===== src/rtl/wb_port_arbiter.sv =====
// rtl/wb_port_arbiter.sv - register-file write port arbiter between MEM/WB writeback and a long-latency unit
//
// Purpose:
//   The register file has a single write port. The in-order MEM/WB writeback (WB)
//   always wins it when it has an effective write. Long-latency unit (LU) results
//   are buffered in a small FIFO and drained whenever WB leaves the port free.
//   If WB keeps winning while the FIFO holds entries, a starvation counter forces
//   a one-cycle stall of the MEM/WB register so the FIFO head can be written.
//
// Ports:
//   clock          sole clock, rising edge
//   reset          asynchronous, active-low; clears all state
//   wb_regWrite    WB write request (effective only when wb_rd != 0)
//   wb_rd          WB destination register
//   wb_data        WB write data
//   lu_valid       LU result valid
//   lu_rd          LU destination register (0 = accepted and dropped)
//   lu_data        LU result data
//   lu_ready       FIFO can accept a result (= !full, combinational)
//   rf_write       register-file write enable (registered)
//   rf_write_reg   register-file write address (registered, holds when idle)
//   rf_write_data  register-file write data (registered, holds when idle)
//   stall          freeze the MEM/WB register this cycle (FORCE state)
//   fifo_count     number of buffered LU results

module wb_port_arbiter #(
    parameter int DATA_WIDTH   = 32,
    parameter int FIFO_DEPTH   = 2,
    parameter int STARVE_LIMIT = 4
) (
    input  logic                                 clock,
    input  logic                                 reset,
    input  logic                                 wb_regWrite,
    input  logic [4:0]                           wb_rd,
    input  logic [DATA_WIDTH-1:0]                wb_data,
    input  logic                                 lu_valid,
    input  logic [4:0]                           lu_rd,
    input  logic [DATA_WIDTH-1:0]                lu_data,
    output logic                                 lu_ready,
    output logic                                 rf_write,
    output logic [4:0]                           rf_write_reg,
    output logic [DATA_WIDTH-1:0]                rf_write_data,
    output logic                                 stall,
    output logic [$clog2(FIFO_DEPTH+1)-1:0]      fifo_count
);

    localparam int CNT_W = $clog2(FIFO_DEPTH + 1);
    localparam int PTR_W = (FIFO_DEPTH > 1) ? $clog2(FIFO_DEPTH) : 1;
    localparam int SW    = $clog2(STARVE_LIMIT + 1);

    localparam logic [1:0] ST_IDLE  = 2'd0;
    localparam logic [1:0] ST_PEND  = 2'd1;
    localparam logic [1:0] ST_FORCE = 2'd2;

    logic [1:0]            state, state_nxt;
    logic [SW-1:0]         starve, starve_nxt;
    logic [CNT_W-1:0]      count;
    logic [PTR_W-1:0]      wr_ptr, rd_ptr;

    logic [4:0]            mem_rd   [FIFO_DEPTH];
    logic [DATA_WIDTH-1:0] mem_data [FIFO_DEPTH];

    logic                  full;
    logic                  wb_eff;
    logic                  accept;
    logic                  push;
    logic                  pop;
    logic                  sel_wb;
    logic                  sel_lu;
    logic                  last_entry;

    function automatic logic [PTR_W-1:0] ptr_inc(input logic [PTR_W-1:0] p);
        if (p == PTR_W'(FIFO_DEPTH - 1)) begin
            return '0;
        end
        return p + 1'b1;
    endfunction

    assign full       = (count == CNT_W'(FIFO_DEPTH));
    assign lu_ready   = !full;
    assign wb_eff     = wb_regWrite && (wb_rd != 5'd0);
    assign accept     = lu_valid && lu_ready;
    // A result for x0 is consumed from the LU but never occupies a slot.
    assign push       = accept && (lu_rd != 5'd0);
    // The pop about to happen empties the FIFO unless a push refills it.
    assign last_entry = (count == CNT_W'(1)) && !push;
    assign stall      = (state == ST_FORCE);
    assign fifo_count = count;

    always_comb begin
        state_nxt  = state;
        starve_nxt = starve;
        pop        = 1'b0;
        sel_wb     = 1'b0;
        sel_lu     = 1'b0;
        case (state)
            ST_IDLE: begin
                sel_wb     = wb_eff;
                starve_nxt = '0;
                if (push) begin
                    state_nxt = ST_PEND;
                end
            end
            ST_PEND: begin
                if (wb_eff) begin
                    sel_wb     = 1'b1;
                    starve_nxt = starve + 1'b1;
                    if (starve_nxt == SW'(STARVE_LIMIT)) begin
                        state_nxt = ST_FORCE;
                    end
                end else begin
                    pop        = 1'b1;
                    sel_lu     = 1'b1;
                    starve_nxt = '0;
                    if (last_entry) begin
                        state_nxt = ST_IDLE;
                    end
                end
            end
            ST_FORCE: begin
                // WB is frozen this cycle and will re-present its write next cycle.
                pop        = 1'b1;
                sel_lu     = 1'b1;
                starve_nxt = '0;
                state_nxt  = last_entry ? ST_IDLE : ST_PEND;
            end
            default: begin
                state_nxt  = ST_IDLE;
                starve_nxt = '0;
            end
        endcase
    end

    always_ff @(posedge clock or negedge reset) begin
        if (!reset) begin
            state  <= ST_IDLE;
            starve <= '0;
            count  <= '0;
            wr_ptr <= '0;
            rd_ptr <= '0;
        end else begin
            state  <= state_nxt;
            starve <= starve_nxt;
            if (push) begin
                wr_ptr <= ptr_inc(wr_ptr);
            end
            if (pop) begin
                rd_ptr <= ptr_inc(rd_ptr);
            end
            case ({push, pop})
                2'b10:   count <= count + 1'b1;
                2'b01:   count <= count - 1'b1;
                default: count <= count;
            endcase
        end
    end

    // Storage needs no reset: the pointers and count define which slots are live.
    always_ff @(posedge clock) begin
        if (push) begin
            mem_rd[wr_ptr]   <= lu_rd;
            mem_data[wr_ptr] <= lu_data;
        end
    end

    always_ff @(posedge clock or negedge reset) begin
        if (!reset) begin
            rf_write      <= 1'b0;
            rf_write_reg  <= '0;
            rf_write_data <= '0;
        end else if (sel_wb) begin
            rf_write      <= 1'b1;
            rf_write_reg  <= wb_rd;
            rf_write_data <= wb_data;
        end else if (sel_lu) begin
            rf_write      <= 1'b1;
            rf_write_reg  <= mem_rd[rd_ptr];
            rf_write_data <= mem_data[rd_ptr];
        end else begin
            rf_write      <= 1'b0;
        end
    end

endmodule


===== config.mk =====
export PLATFORM = asap7
export DESIGN_NAME = wb_port_arbiter
export DESIGN_NICKNAME = d
export VERILOG_FILES = /design/src/rtl/wb_port_arbiter.sv
export SDC_FILE = /design/constraint.sdc
export NUM_CORES = 1
export LEC_CHECK = 0
export BUFFER_PORTS_ARGS = -buffer_cell BUFx2_ASAP7_75t_R
export CAP_MARGIN = 25
export CORE_MARGIN = 1
export CORE_UTILIZATION = 55
export CORNER = BC
export DETAILED_ROUTE_END_ITERATION = 8
export PLACE_DENSITY = 0.79
export SLEW_MARGIN = 40
export SYNTH_ARGS = -nofsm -noshare
export SYNTH_HDL_FRONTEND = slang
export SYNTH_SLANG_ARGS = --single-unit

===== constraint.sdc =====
# times in ps, capacitances in fF
create_clock -name clock -period 255 [get_ports clock]
set_input_delay 51 -clock clock [delete_from_list [all_inputs] [get_ports clock]]
set_output_delay 51 -clock clock [all_outputs]
set_load 5 [all_outputs]

# After elaboration in Yosys (flattened, before gate mapping)
# Memories as Yosys holds them, arrays and structs flattened.
# Cells that the tools add are included.
# Widths: inputs -> output; s select.
word_totals:
  output_inout_bits: 42
  reg_bits: 47
  mem_bits_rw: 74
  mem_count: 2
  in_bits: 78
mem_list:
  columns: ["memory", "words", "width", "read_ports", "rd_ports_with_merged_regs", "write_ports", "line_no", "rtl"]
  rows:
  - ["mem_data", 2, 32, 1, 0, 1, "61", "logic [DATA_WIDTH-1:0] mem_data [FIFO_DEPTH];"]
  - ["mem_rd", 2, 5, 1, 0, 1, "60", "logic [4:0] mem_rd [FIFO_DEPTH];"]
classes:
  eq_ne: 10
  reduce_logical: 12
  n_addsub: 5
  muxes: 29
ops:
  columns: ["operator", "n"]
  rows:
  - ["$mux 32", 2]
  - ["$mux 1", 15]
  - ["$mux 5", 2]
  - ["$reduce_bool 5->1", 2]
  - ["$mux 2", 4]
  - ["$eq 2x1->1 const B", 3]
  - ["$eq 2x2->1 const B", 3]
  - ["$mux 3", 2]
  - ["$ne 3x3->1 const B", 2]
  - ["$pmux 2 s3", 1]
  - ["$logic_and 1x1->1", 4]
  - ["$pmux 1 s2", 2]
  - ["$pmux 2 s2", 1]
  - ["$reduce_bool 2->1", 2]
  - ["$add 3x1->3 const B", 1]
  - ["$eq 3x3->1 const B", 1]
  - ["$reduce_and 3->1", 1]
  - ["$add 1x1->1 const B", 2]
  - ["$add 2x1->2 const B", 1]
  - ["$logic_not 1->1", 2]
  - ["$logic_not 2->1", 1]
  - ["$ne 2x2->1 const B", 1]
  - ["$sub 2x1->2 const B", 1]

# Longest topological paths before layout
# Gate-level depths: netlist (run 1).
logic_depth:
  depth_word: 9
  mapped_depth: 8

# Worst setup path before layout (run 1)
# OpenSTA, ideal clock, no wires.
synth_path:
  kind: "input port to flip-flop"
  from: "input port wb_rd[4]"
  to: "register rf_write_data[3]"
  path_slack_ps: 47.0
  setup_ps: 14.7
  path_buffers: 2
  arrival_time_ps: 193.3
  path_stages: 7
  t_required_ps: 240.3
  cell_sequence: "OR5x1 > NAND2x2 > AND3x1 > BUFx6f > BUFx6f > AO21x1 > OA22x2"
synth_between:
  elab_chain_len: 5
synth_lines:
  columns: ["element", "line_no", "rtl"]
  rows:
  - ["from (decl)", "34", "input logic [4:0] wb_rd,"]
  - ["$reduce_bool 5->1 *", "81", "assign wb_eff = wb_regWrite && (wb_rd != 5'd0);"]
  - ["$logic_and 1x1->1 *", "81", null]
  - ["$mux 1", "105", "if (wb_eff) begin"]
  - ["$pmux 1 s2", "96", "case (state)"]
  - ["$mux 32 / $reduce_bool 2->1 (equally long branches)", null, null]
  - ["to (signal assigned)", "174", "rf_write_data <= wb_data;"]
  - ["to (signal assigned)", "178", "rf_write_data <= mem_data[rd_ptr];"]
  - ["to (decl)", "42", "output logic [DATA_WIDTH-1:0] rf_write_data,"]
# Every way passes the cells marked *; elsewhere a longest branch is shown, timed or not.
# A chain may end at the register's enable or synchronous reset.

# Worst setup path after layout (run 1)
layout_path:
  from: "register state[1]"
  to: "output port stall"
layout_between:
  elab_chain_len: 1
layout_lines:
  columns: ["element", "line_no", "rtl"]
  rows:
  - ["from (decl)", "55", "logic [1:0] state, state_nxt;"]
  - ["from (signal assigned)", "142", "state <= state_nxt;"]
  - ["$eq 2x2->1", "87", "assign stall = (state == ST_FORCE);"]
  - ["to (decl)", "43", "output logic stall,"]
# No other way between the ends.

==> impl_metrics.ini, run 1 <==
[place]
dp.cells = 803
hpwl_um = 1140
io_buffers = 119
placed_area_sq_um = 91.8
gp_congestion = 0.530

[layout]
num-nets-final = 812
top_register = mem_data
final_area_sq_um = 97.4
antenna_cells = 0
reg_top3 = mem_data (64), rf_write_data (32), mem_rd (10)
instances_no_fill = 835
largest_reg_flops = 64
area_growth_syn_to_layout_pct = 20.3
num-fill-cells = 730
drive_gt1_share_pct = 40.0

[sta]
relSlewSlack_pct = 50.1
rsz0062_at_grt = no
setup_tns_ps = 0
setup_viol = 0
fin_crit_ps = 231
hold_viol_final = 0
final-max-slew-violation-count = 0
worst_slew_pin_slew_ps = 160
skew_ps = 3.65
min_period_over_period_pct = 90.7
fmax_mhz = 4320
hold_ws_ps = 5.78

[setup_path]
r2r_slack_ps = 32
reg2reg_from = state[0]
max_stage_delay_ps = 53
r2r_cells = 6
cp_cell_sequence = INVx1 -> NAND2x1 -> INVx1 -> BUFx2
crit_type = reg2out
crit_path_frequent_cell = INVx1
crit_required_ps = 204
end_kind = output port
critical_path.max_fanout = 5
r2r-end = rf_write_data[20]
cp_slowest_cell = DFFASRHQNx1
crit_path_start_kind = flip-flop
worstPathArrival_ps = 180

[detailed_routing]
drtPass1Iterations = 3
vias = 5794
ant_nets = 0
wire_per_inst_um = 1.97
vias_per_cell = 6.94
drc = 0
drtIter0Drc = 174
wl_um = 1640

[pwr]
p_seq_share_pct = 36.2
sw_frac_of_total_pct = 34.2
switchingPower_mw = 1.42
intPower_mw = 2.73
p_per_area_mw_per_mm2 = 42700
clkPwrFrac_pct = 20.8
total_power_mw = 4.16
p_leak_nw = 52.7
p_comb_share_pct = 43.0
peakVddDrop_v = 0.0101

[min_path]
hold_class = in2reg
holdPathStages = 2
hold_end = mem_rd[0][3]
hold_path.startpoint = lu_rd[3]

[synthesis]
yosysTopAreaCell = DFFHQNx1
yosys.area.top_type_share_pct = 26.7
synthTopCellsByArea = DFFHQNx1, DFFASRHQNx1, NAND2x1
synthesis.area_sq_um = 80.9
ys_ff_latch = 121
yosysWarnings = 1
synth_area_per_cell_sq_um = 0.140
ys_types = 29
syn_inst = 577
ys_seq_area_share_pct = 48.7

[outcome]
outcome = finished, final reports clean

[global_route]
grt_start_max_net_pins = 48
grt_pass1_wl_um = 2600
grt_pass1_vias = 5562
grt_overflow = 0
grt.total_usage_pct = 10.3

[die]
core_sq_um = 144
initial_core_util_pct = 56.3
die_w_um = 14.1
die_h_um = 14.1
dieArea_sq_um = 200
ios = 120
rows = 44

[cts]
cts_buffer_depth = 2
ctsRootBufferMaster = BUFx4
cts_sinks = 121
post-cts-setup-buffer-count = 0
numCtsBuffers = 17
cts_tree = built
clk_latency_ps = 61
postCtsHoldBufs = 0
cts_resized = 0
path_clk_slew_ps = 11
h-tree-depth = 4

[flow_run]
cap_violations = 0
==> synthesized netlist by cell type <==
library cell and n:
AND2x2 6, AND2x4 1, AND3x1 37, AO21x1 73, AO222x2 4, AO22x1 1
BUFx2 24, BUFx3 4, BUFx4f 1, BUFx6f 12, DFFASRHQNx1 47, DFFHQNx1 74
INVx1 77, INVx2 1, INVx4 1, NAND2x1 77, NAND2x2 1, NOR2x1 9
OA211x2 36, OA21x2 41, OA22x2 32, OAI21x1 3, OR2x2 4, OR4x1 1
OR5x1 2, TIEHIx1 1, XNOR2x1 2, XNOR2x2 4, XOR2x2 1
==> cells by family (layout without fill, tap and decap cells) <==
kind of cell | after synthesis | in the layout | synth area share (%)
and+or+nand+nor | 138 | 138 | 15.1
AOI/OAI and AO/OA | 190 | 190 | 25.5
xor gates and xnor gates | 7 | 7 | 1.42
buffers and inverters | 120 | 244 | 9.24
DFF | 121 | 121 | 48.7
other | 1 | 47 | 0.0540
==> worst max path at each step <==
stage	cells after the start	from	slack [ps]	end
5_1_grt	4	state[1]	17	stall
3_5_place_dp	7	wb_rd[4]	20	rf_write_data[13]
3_3_place_gp	7	wb_rd[4]	23	rf_write_data[11]
6_report	4	state[1]	24	stall
4_1_cts	4	state[1]	25	stall
2_1_floorplan	7	wb_rd[4]	47	rf_write_data[3]
==> power by group through the flow <==
stage,sequential [mW],combinational [mW],clock [mW]
6_report,1.51,1.79,0.864
5_1_grt,1.52,1.86,0.892
4_1_cts,1.51,1.79,0.869
3_5_place_dp,1.53,1.78,0
3_3_place_gp,1.52,1.76,0
2_1_floorplan,1.50,1.54,0
==> critical path: cells and delay by family, from the launching register on <==
kind / cells / cell delay (ps)
flops: 1 / 53
buf+inv: 3 / 47
simple gates: 1 / 18
==> layout make-up <==
cell class | count | area, sq um | area share (%)
Tap cell | 88 | 2.57 | 2.63
Clock buffer | 30 | 5.41 | 5.55
Timing Repair Buffer | 133 | 10.2 | 10.5
Sequential cell | 121 | 39.4 | 40.4
Multi-Input combinational cell | 335 | 34.1 | 35.0
Clock inverter | 2 | 0.175 | 0.180
Tie cell | 47 | 2.06 | 2.11
Inverter | 79 | 3.53 | 3.62
==> layer usage <==
metal / up-vias / wire length (um) / global-route usage [%]
M1: 2200 / - / -
M2: 3144 / 581 / 21.9
M3: 369 / 805 / 21.0
M4: 81 / 180 / 3.80
M5: 0 / 74 / 3.82
M6: 0 / 0 / 0
M7: - / 0 / 0
==> through the flow <==
stage | util, % | setup slack, ps
after floorplan | - | 47.0
after global placement | 63.9 | 23.1
after detailed placement | 63.9 | 19.6
after CTS | 67.8 | 24.7
after global routing | 67.8 | 16.6
final | 67.8 | 23.7
==> placed cells by master (no fill, tap or decap), types with 2 or more instances in the layout <==
cell | synthesis | routed
AND2x2 | 6 | 6
AND3x1 | 37 | 37
AO21x1 | 73 | 73
AO222x2 | 4 | 4
BUFx10 | 0 | 16
BUFx12 | 0 | 2
BUFx2 | 24 | 121
BUFx3 | 4 | 9
BUFx4f | 1 | 7
BUFx6f | 12 | 5
DFFASRHQNx1 | 47 | 47
DFFHQNx1 | 74 | 74
INVx1 | 77 | 76
INVx2 | 1 | 2
INVx4 | 1 | 3
NAND2x1 | 77 | 76
NAND2x2 | 1 | 2
NOR2x1 | 9 | 9
OA211x2 | 36 | 36
OA21x2 | 41 | 41
OA22x2 | 32 | 32
OAI21x1 | 3 | 3
OR2x2 | 4 | 4
OR5x1 | 2 | 2
TIEHIx1 | 1 | 47
XNOR2x1 | 2 | 2
XNOR2x2 | 4 | 4
(Power assumes the default switching activity.)
==> run 2: changes to the inputs <==
--- a/config.mk
+++ b/config.mk
@@ -8,10 +8,11 @@
 export BUFFER_PORTS_ARGS = -buffer_cell BUFx2_ASAP7_75t_R
 export CAP_MARGIN = 25
 export CORE_MARGIN = 1
-export CORE_UTILIZATION = 55
+export CORE_UTILIZATION = 44
 export CORNER = BC
 export DETAILED_ROUTE_END_ITERATION = 8
-export PLACE_DENSITY = 0.79
+export PLACE_DENSITY = 0.66
+export SKIP_CTS_REPAIR_TIMING = 1
 export SLEW_MARGIN = 40
 export SYNTH_ARGS = -nofsm -noshare
 export SYNTH_HDL_FRONTEND = slang
==> run 2 against run 1 <==
  * Wire length is 2.2% higher
  * Worst hold slack got worse by 2.5 ps
  * Clock skew is 1.9 ps higher
  * Via count fell by 0.60%
  * Core utilization is 13 points lower
  * Sequential share of layout area is 0.22 points lower
  * Global-route usage fell by 1.6 points
  * Critical path depth up 2
  * Critical path type is now reg2reg
  * Critical endpoint is now rf_write_data[1]
  * Largest cell class unchanged
==> impl_metrics.ini, run 2 (synthesis gave the netlist of run 1 again) <==
[die]
initial_core_util_pct = 45.3
core_sq_um = 179
rows = 49
ios = 120
dieArea_sq_um = 242
die_w_um = 15.6
die_h_um = 15.6

[layout]
num-nets-final = 814
num-fill-cells = 958
final_area_sq_um = 97.9
area_growth_syn_to_layout_pct = 21.0
multiInputGateArea_sq_um = 34.1
layout_commonest_cell = BUFx2
layout_common_cells = BUFx2, INVx1, NAND2x1
top_register = mem_data
drive_gt1_share_pct = 40.2
reg_top3 = mem_data (64), rf_write_data (32), mem_rd (10)
largest_reg_flops = 64
antenna_cells = 0
regArea_sq_um = 39.4

[sta]
min_period_over_period_pct = 90.8
final-max-slew-violation-count = 0
skew_ps = 5.57
hold_viol_final = 0
rsz0062_at_grt = no
worst_slew_pin_slew_ps = 179
relSlewSlack_pct = 44.2
fmax_mhz = 4320
setup_tns_ps = 0
fin_crit_ps = 231
setup_viol = 0

[global_route]
grt_start_max_net_pins = 48
grt.total_usage_pct = 8.73
grt_overflow = 0
grt_pass1_vias = 5711
grt_pass1_wl_um = 2720

[setup_path]
end_kind = flip-flop
crit_required_ps = 301
crit_path_start_kind = flip-flop
r2r_cells = 6
cp-endpoint = rf_write_data[1]
reg2reg_from = state[0]
r2r_slack_ps = 24
crit_type = reg2reg
crit_start = state[0]
critical_path.max_fanout = 37
worstPathArrival_ps = 278
r2r-end = rf_write_data[1]

[cts]
ctsRootBufferMaster = BUFx4
path_clk_slew_ps = 12
cts_sinks = 121
cts_buffer_depth = 2
clk_latency_ps = 63
cts_tree = built
numCtsBuffers = 17
h-tree-depth = 4

[pwr]
p_leak_nw = 52.9
p_per_area_mw_per_mm2 = 42500
peakVddDrop_v = 0.00901

[min_path]
hold_class = in2reg

[flow_run]
cap_violations = 0

[detailed_routing]
drc = 0
wire_per_inst_um = 1.98
vias_per_cell = 6.80
wl_um = 1680
vias = 5759
drtPass1Iterations = 4
drtIter0Drc = 116
ant_nets = 0

[place]
hpwl_um = 1170
gp_congestion = 0.552
io_buffers = 119
placed_area_sq_um = 92.4

[outcome]
outcome = finished, final reports clean
run 2: worst min-delay path by stage:
| stage | startpoint | endpoint | slack [ps] | depth (start not counted) |
|---|---|---|---|---|
| after floorplan | reset | fifo_count[0] | 34 | 0 |
| after global placement | fifo_count[1] | fifo_count[1] | 41 | 1 |
| after detailed placement | fifo_count[1] | fifo_count[1] | 42 | 1 |
| after CTS | lu_data[15] | mem_data[1][15] | 4 | 2 |
| after global routing | lu_data[12] | mem_data[1][12] | 0.3 | 2 |
| final | lu_data[12] | mem_data[1][12] | 3 | 2 |
run 2: per-stage QoR:
stage                     util, %  std cells  hold slack (ps)  power [mW]  setup WS [ps]
after floorplan                 -        623             34.1        3.04           47.0
after global placement       51.7        815             41.2        3.29           15.3
after detailed placement     51.7        815             41.6        3.31           13.3
after CTS                    54.8        847             3.92        4.17           25.5
after global routing         54.8        847            0.291        4.29           14.2
final                        54.8        847             3.33        4.16           23.5
run 2: cell type report:
class                      count  share of cell area, %
inverter                      79                   3.60
timing repair buffer         135                   10.7
sequential                   121                   40.2
tie                           47                   2.10
clock inverter                 3                  0.238
multi-input combinational    335                   34.8
clock buffer                  29                   5.42
tap                           98                   2.92
run 2: power breakdown:
part	switching [mW]	total [mW]	internal [mW]
clock	0.293	0.866	0.572
sequential	0.180	1.50	1.32
combinational	0.947	1.79	0.844
total	1.42	4.16	2.74
run 2: routing by layer:
metal,GRT usage [%],vias to the layer above,routed length (um)
M6,0,0,0
M2,19.0,3135,651
M4,3.41,86,154
M1,-,2204,-
M5,3.56,0,82
M7,0,-,0
M3,16.9,334,788
run 2: critical path, cell delays in order (launching register included):
cell	delay [ps]
DFFASRHQNx1	55
INVx1	28
NAND2x1	17
AND3x1	18
BUFx6f	20
INVx4	36
OA22x2	26
